$ cat config.mk
export PLATFORM = asap7
export DESIGN_NAME = wash_phase_timer
export DESIGN_NICKNAME = d
export VERILOG_FILES = /design/src/rtl/wash_phase_timer.sv
export SDC_FILE = /design/constraint.sdc
export NUM_CORES = 1
export LEC_CHECK = 0
export BUFFER_PORTS_ARGS = -buffer_cell BUFx2_ASAP7_75t_R
export CAP_MARGIN = 10
export CORE_MARGIN = 0.5
export CORE_UTILIZATION = 57
export CORNER = TC
export CTS_CLUSTER_SIZE = 30
export DETAILED_ROUTE_END_ITERATION = 16
export PLACE_DENSITY = 0.86
export REMOVE_ABC_BUFFERS = 1
export SLEW_MARGIN = 30
export SYNTH_ARGS = -nofsm -noshare
export SYNTH_HDL_FRONTEND = slang
export SYNTH_SLANG_ARGS = --single-unit
$ cat constraint.sdc
# times in ps, capacitances in fF
create_clock -name clk -period 300 [get_ports clk]
set_input_delay 15 -clock clk [delete_from_list [all_inputs] [get_ports clk]]
set_output_delay 15 -clock clk [all_outputs]
set_load 5 [all_outputs]
$ cat src/rtl/wash_phase_timer.sv
// Sensor/timer stage for the washing machine controller: wash and spin
// phase timers plus a saturating water-level model driven by the valve commands.
module wash_phase_timer #(
    parameter int unsigned WASH_CYCLES = 20,
    parameter int unsigned SPIN_CYCLES = 12,
    parameter int unsigned LEVEL_MAX   = 8
) (
    input  logic       clk,
    input  logic       reset,
    input  logic       fill_value_on,
    input  logic       drain_value_on,
    input  logic       motor_on,
    input  logic       soap_wash,
    input  logic       water_wash,
    output logic       filled,
    output logic       drained,
    output logic       cycle_timeout,
    output logic       spin_timeout,
    output logic [3:0] level,
    output logic       valve_conflict
);

    localparam logic [7:0] WASH_LAST = 8'(WASH_CYCLES - 1);
    localparam logic [7:0] SPIN_LAST = 8'(SPIN_CYCLES - 1);
    localparam logic [3:0] LVL_FULL  = 4'(LEVEL_MAX);

    logic       wash_act;
    logic       spin_act;
    logic [1:0] kind_in;

    logic [1:0] wash_kind_q;
    logic [7:0] wash_cnt_q, wash_cnt_d;
    logic       cto_q, cto_d;
    logic [7:0] spin_cnt_q, spin_cnt_d;
    logic       sto_q, sto_d;
    logic [3:0] level_q, level_d;
    logic       filled_q, drained_q;
    logic       conflict_q, conflict_d;

    assign wash_act = motor_on & ~drain_value_on & ~fill_value_on;
    assign spin_act = motor_on & drain_value_on;
    assign kind_in  = {soap_wash, water_wash};

    // Wash timer: a change of wash kind restarts the count with the switch edge as edge 1.
    always_comb begin
        wash_cnt_d = wash_cnt_q;
        cto_d      = cto_q;
        if (!wash_act) begin
            wash_cnt_d = '0;
            cto_d      = 1'b0;
        end else if (kind_in != wash_kind_q) begin
            wash_cnt_d = 8'd1;
            cto_d      = 1'b0;
        end else if (!cto_q) begin
            wash_cnt_d = wash_cnt_q + 8'd1;
            cto_d      = (wash_cnt_q == WASH_LAST);
        end
    end

    always_comb begin
        spin_cnt_d = spin_cnt_q;
        sto_d      = sto_q;
        if (!spin_act) begin
            spin_cnt_d = '0;
            sto_d      = 1'b0;
        end else if (!sto_q) begin
            spin_cnt_d = spin_cnt_q + 8'd1;
            sto_d      = (spin_cnt_q == SPIN_LAST);
        end
    end

    // Both valves open is a fault: level is frozen and the flag latches until reset.
    always_comb begin
        level_d    = level_q;
        conflict_d = conflict_q;
        if (fill_value_on && drain_value_on) begin
            conflict_d = 1'b1;
        end else if (fill_value_on && (level_q < LVL_FULL)) begin
            level_d = level_q + 4'd1;
        end else if (drain_value_on && (level_q != 4'd0)) begin
            level_d = level_q - 4'd1;
        end
    end

    always_ff @(posedge clk) begin
        if (reset) begin
            wash_kind_q <= '0;
            wash_cnt_q  <= '0;
            cto_q       <= 1'b0;
            spin_cnt_q  <= '0;
            sto_q       <= 1'b0;
            level_q     <= '0;
            filled_q    <= 1'b0;
            drained_q   <= 1'b1;
            conflict_q  <= 1'b0;
        end else begin
            wash_kind_q <= kind_in;
            wash_cnt_q  <= wash_cnt_d;
            cto_q       <= cto_d;
            spin_cnt_q  <= spin_cnt_d;
            sto_q       <= sto_d;
            level_q     <= level_d;
            filled_q    <= (level_d == LVL_FULL);
            drained_q   <= (level_d == 4'd0);
            conflict_q  <= conflict_d;
        end
    end

    assign filled         = filled_q;
    assign drained        = drained_q;
    assign cycle_timeout  = cto_q;
    assign spin_timeout   = sto_q;
    assign level          = level_q;
    assign valve_conflict = conflict_q;

endmodule

==> results_dict.tcl <==
set metrics [dict create \
    p_per_area_nw_per_um2 8190 \
    post-cts-setup-buffers 0 \
    hold_path_class "primary input to flop" \
    seq_area_um2 7.87 \
    crit_chain "INVx4, OR5x2, OR4x1, XOR2x2, AND2x4" \
    drt-vias-per-instance 6.25 \
    drive_gt1_share_pct 41.7 \
    worstPathArrival_ps 298 \
    synth-seq-area-share_pct 42.3 \
    die_w_um 6.72 \
    totalPowerFinal_w 0.000177 \
    grtUsageTotal_pct 8.94 \
    gr-usage-m3_pct 19.4 \
    finalNetCount 171 \
    wl_per_cell_um 1.38 \
    cts_hold_buf 7 \
    gp_congestion 0.485 \
    cts_made_buffers 3 \
    setup_ws_ps 45.3 \
    p_leak_nw 19.5 \
    cts.clk_slew.worst_paths_ps 41 \
    synth.area.top_cells "DFFHQNx1 (42%), AND2x2 (5.6%), AND3x1 (5.2%)" \
    ctsResizeCount 0 \
    synth_top_area_share_pct 42.3 \
    synth.avg_cell_area_um2 0.134 \
    drtAntennaViolNets 0 \
    grtUsagem2_pct 18.8 \
    path_depth 5 \
    reg2reg_depth 5 \
    synth-seq-cells 27 \
    setup_viol 0 \
    first_global_vias 1253 \
    htree_levels 1 \
    post-dp-hpwl_um 221 \
    period_needed_ps 255 \
    rsz0062_at_grt "false" \
    cp-start-kind "flop" \
    yosys.area.top_type "DFFHQNx1" \
    cts_tree "built" \
    detailedRoute.firstIterationViolations 22 \
    finalCritPeriodShare_pct 84.9 \
    clock_skew_ps 4.57 \
    fp.dieH_um 6.72 \
    outcome "finished clean" \
    final_cell_mix "DFFHQNx1 (27), BUFx2 (26), INVx1 (15), AND2x2 (12), AND3x1 (11)" \
    ys_types 31 \
    final_max_slew_viol_count 0 \
    slowest_delay_ps 73 \
    root_buffer "BUFx2" \
    final_common_cell "DFFHQNx1" \
    rows 21 \
    multi_input_area_um2 9.59 \
    cts_num_sinks 27 \
    start_util_pct 57.9 \
    setup_tns_ps 0 \
    slew-limit-headroom_pct 76.8 \
    io_pins 16 \
    insertion_delay_ps 50 \
    drt_pass1_iterations 3 \
    crit_fanout 5 \
    synth_warnings 1 \
    critPathTopFamily "simple AND/OR/NAND/NOR gates" \
    cp.required_ps 343 \
    wirelength_um 282 \
    antenna_cells 0 \
    worstMarginPinSlew_ps 74.1 \
    grt_max_degree 15 \
    fillers 189 \
    max_freq_mhz 3930 \
    peakVddDrop_uv 6190 \
    syn_inst 139 \
    gr-total-overflow 0 \
    route.vias.total 1281 \
    grt-busiest-layer "M3" \
    area_growth_pct 16.1 \
    port_buffers 15 \
    crit_path_end_kind "flop" \
    clk_path_buf_depth 2 \
    core_um2 32.1 \
    die_area_um2 45.1 \
    drv_cap 0 \
    crit_slowest_cell "DFFHQNx1" \
    critical_path_buf_inv_count 1 \
    pre_cts_ws_ps 48.0 \
    drc 0 \
    crit_type "flop to flop" \
    hold_viol_final 0 \
    grt_pass1_wl_um 499 \
    min_path_cells 3 \
    use_m4_pct 1.75 \
    syn_area_um2 18.6 \
]
synthesized netlist by cell type:
cell      number
DFFHQNx1      27
INVx1         15
AND2x2        12
AND3x1        11
AO21x1         7
NAND2x1        6
OA21x2         6
OR3x1          6
XOR2x2         6
OAI21x1        5
NOR2x1         4
OR4x1          4
AND5x1         3
BUFx2          3
XNOR2x2        3
AND2x4         2
AND3x2         2
INVx2          2
OR2x2          2
OR5x1          2
AND4x1         1
AO32x1         1
AOI211x1       1
AOI21x1        1
INVx3          1
INVx4          1
OA211x2        1
OA22x2         1
OA31x2         1
OAI22x1        1
OR5x2          1
worst paths after layout:
path	startpoint	endpoint	slack, ps
setup reg to reg	spin_timeout	spin_cnt_q[7]	45
setup / recovery	spin_timeout	spin_cnt_q[7]	45
hold reg to reg	wash_cnt_q[3]	wash_cnt_q[3]	69
hold / removal	fill_value_on	valve_conflict	6
per-layer routing:
metal  part of all wire [%]  wire (um)
M5                      3.5         10
M7                        0          0
M6                        0          0
M2                       37        104
M3                       54        152
M4                      5.0         14
worst min-delay path: stages:
cell    delay, ps
BUFx2          21
AO21x1         22
AND2x2         18
per-stage QoR:
step                util (%)  cell area [um^2]  instances  hold slack (ps)
floorplan                  -              18.4        136             10.7
global placement        64.7              20.8        194             36.8
detailed placement      64.7              20.8        194             37.2
CTS                     67.2              21.6        205             5.10
global route            67.2              21.6        205             4.00
finish                  67.2              21.6        205             6.43
registers in the layout, indices dropped and copies added, names as in the netlist, 2 cells and up:
signal and count:
wash_cnt_q 8, wash_kind_q 2, level 4, spin_cnt_q 8
cell families (layout without fill, tap and decap cells):
logic type      Yosys count  after routing  share of synthesized area, %
compound gates           25             25                          15.3
flops                    27             27                          42.3
simple gates             56             56                          28.5
buf+inv                  22             46                          6.19
xor+xnor                  9              9                          7.75
power breakdown:
part	switching [W]	leakage, nW	internal [W]
combinational	0.0000128	13.3	0.0000112
sequential	0.00000188	5.95	0.000108
clock	0.0000294	0.273	0.0000137
final cells by class:
class | count | share of cell area, %
clock buffers | 4 | 1.35
inverters | 19 | 4.32
multi-input cells | 90 | 44.4
flip-flops and latches | 27 | 36.4
well taps | 42 | 5.67
repair buffers | 23 | 7.83
Note: power is estimated with default switching activity, not from simulation.
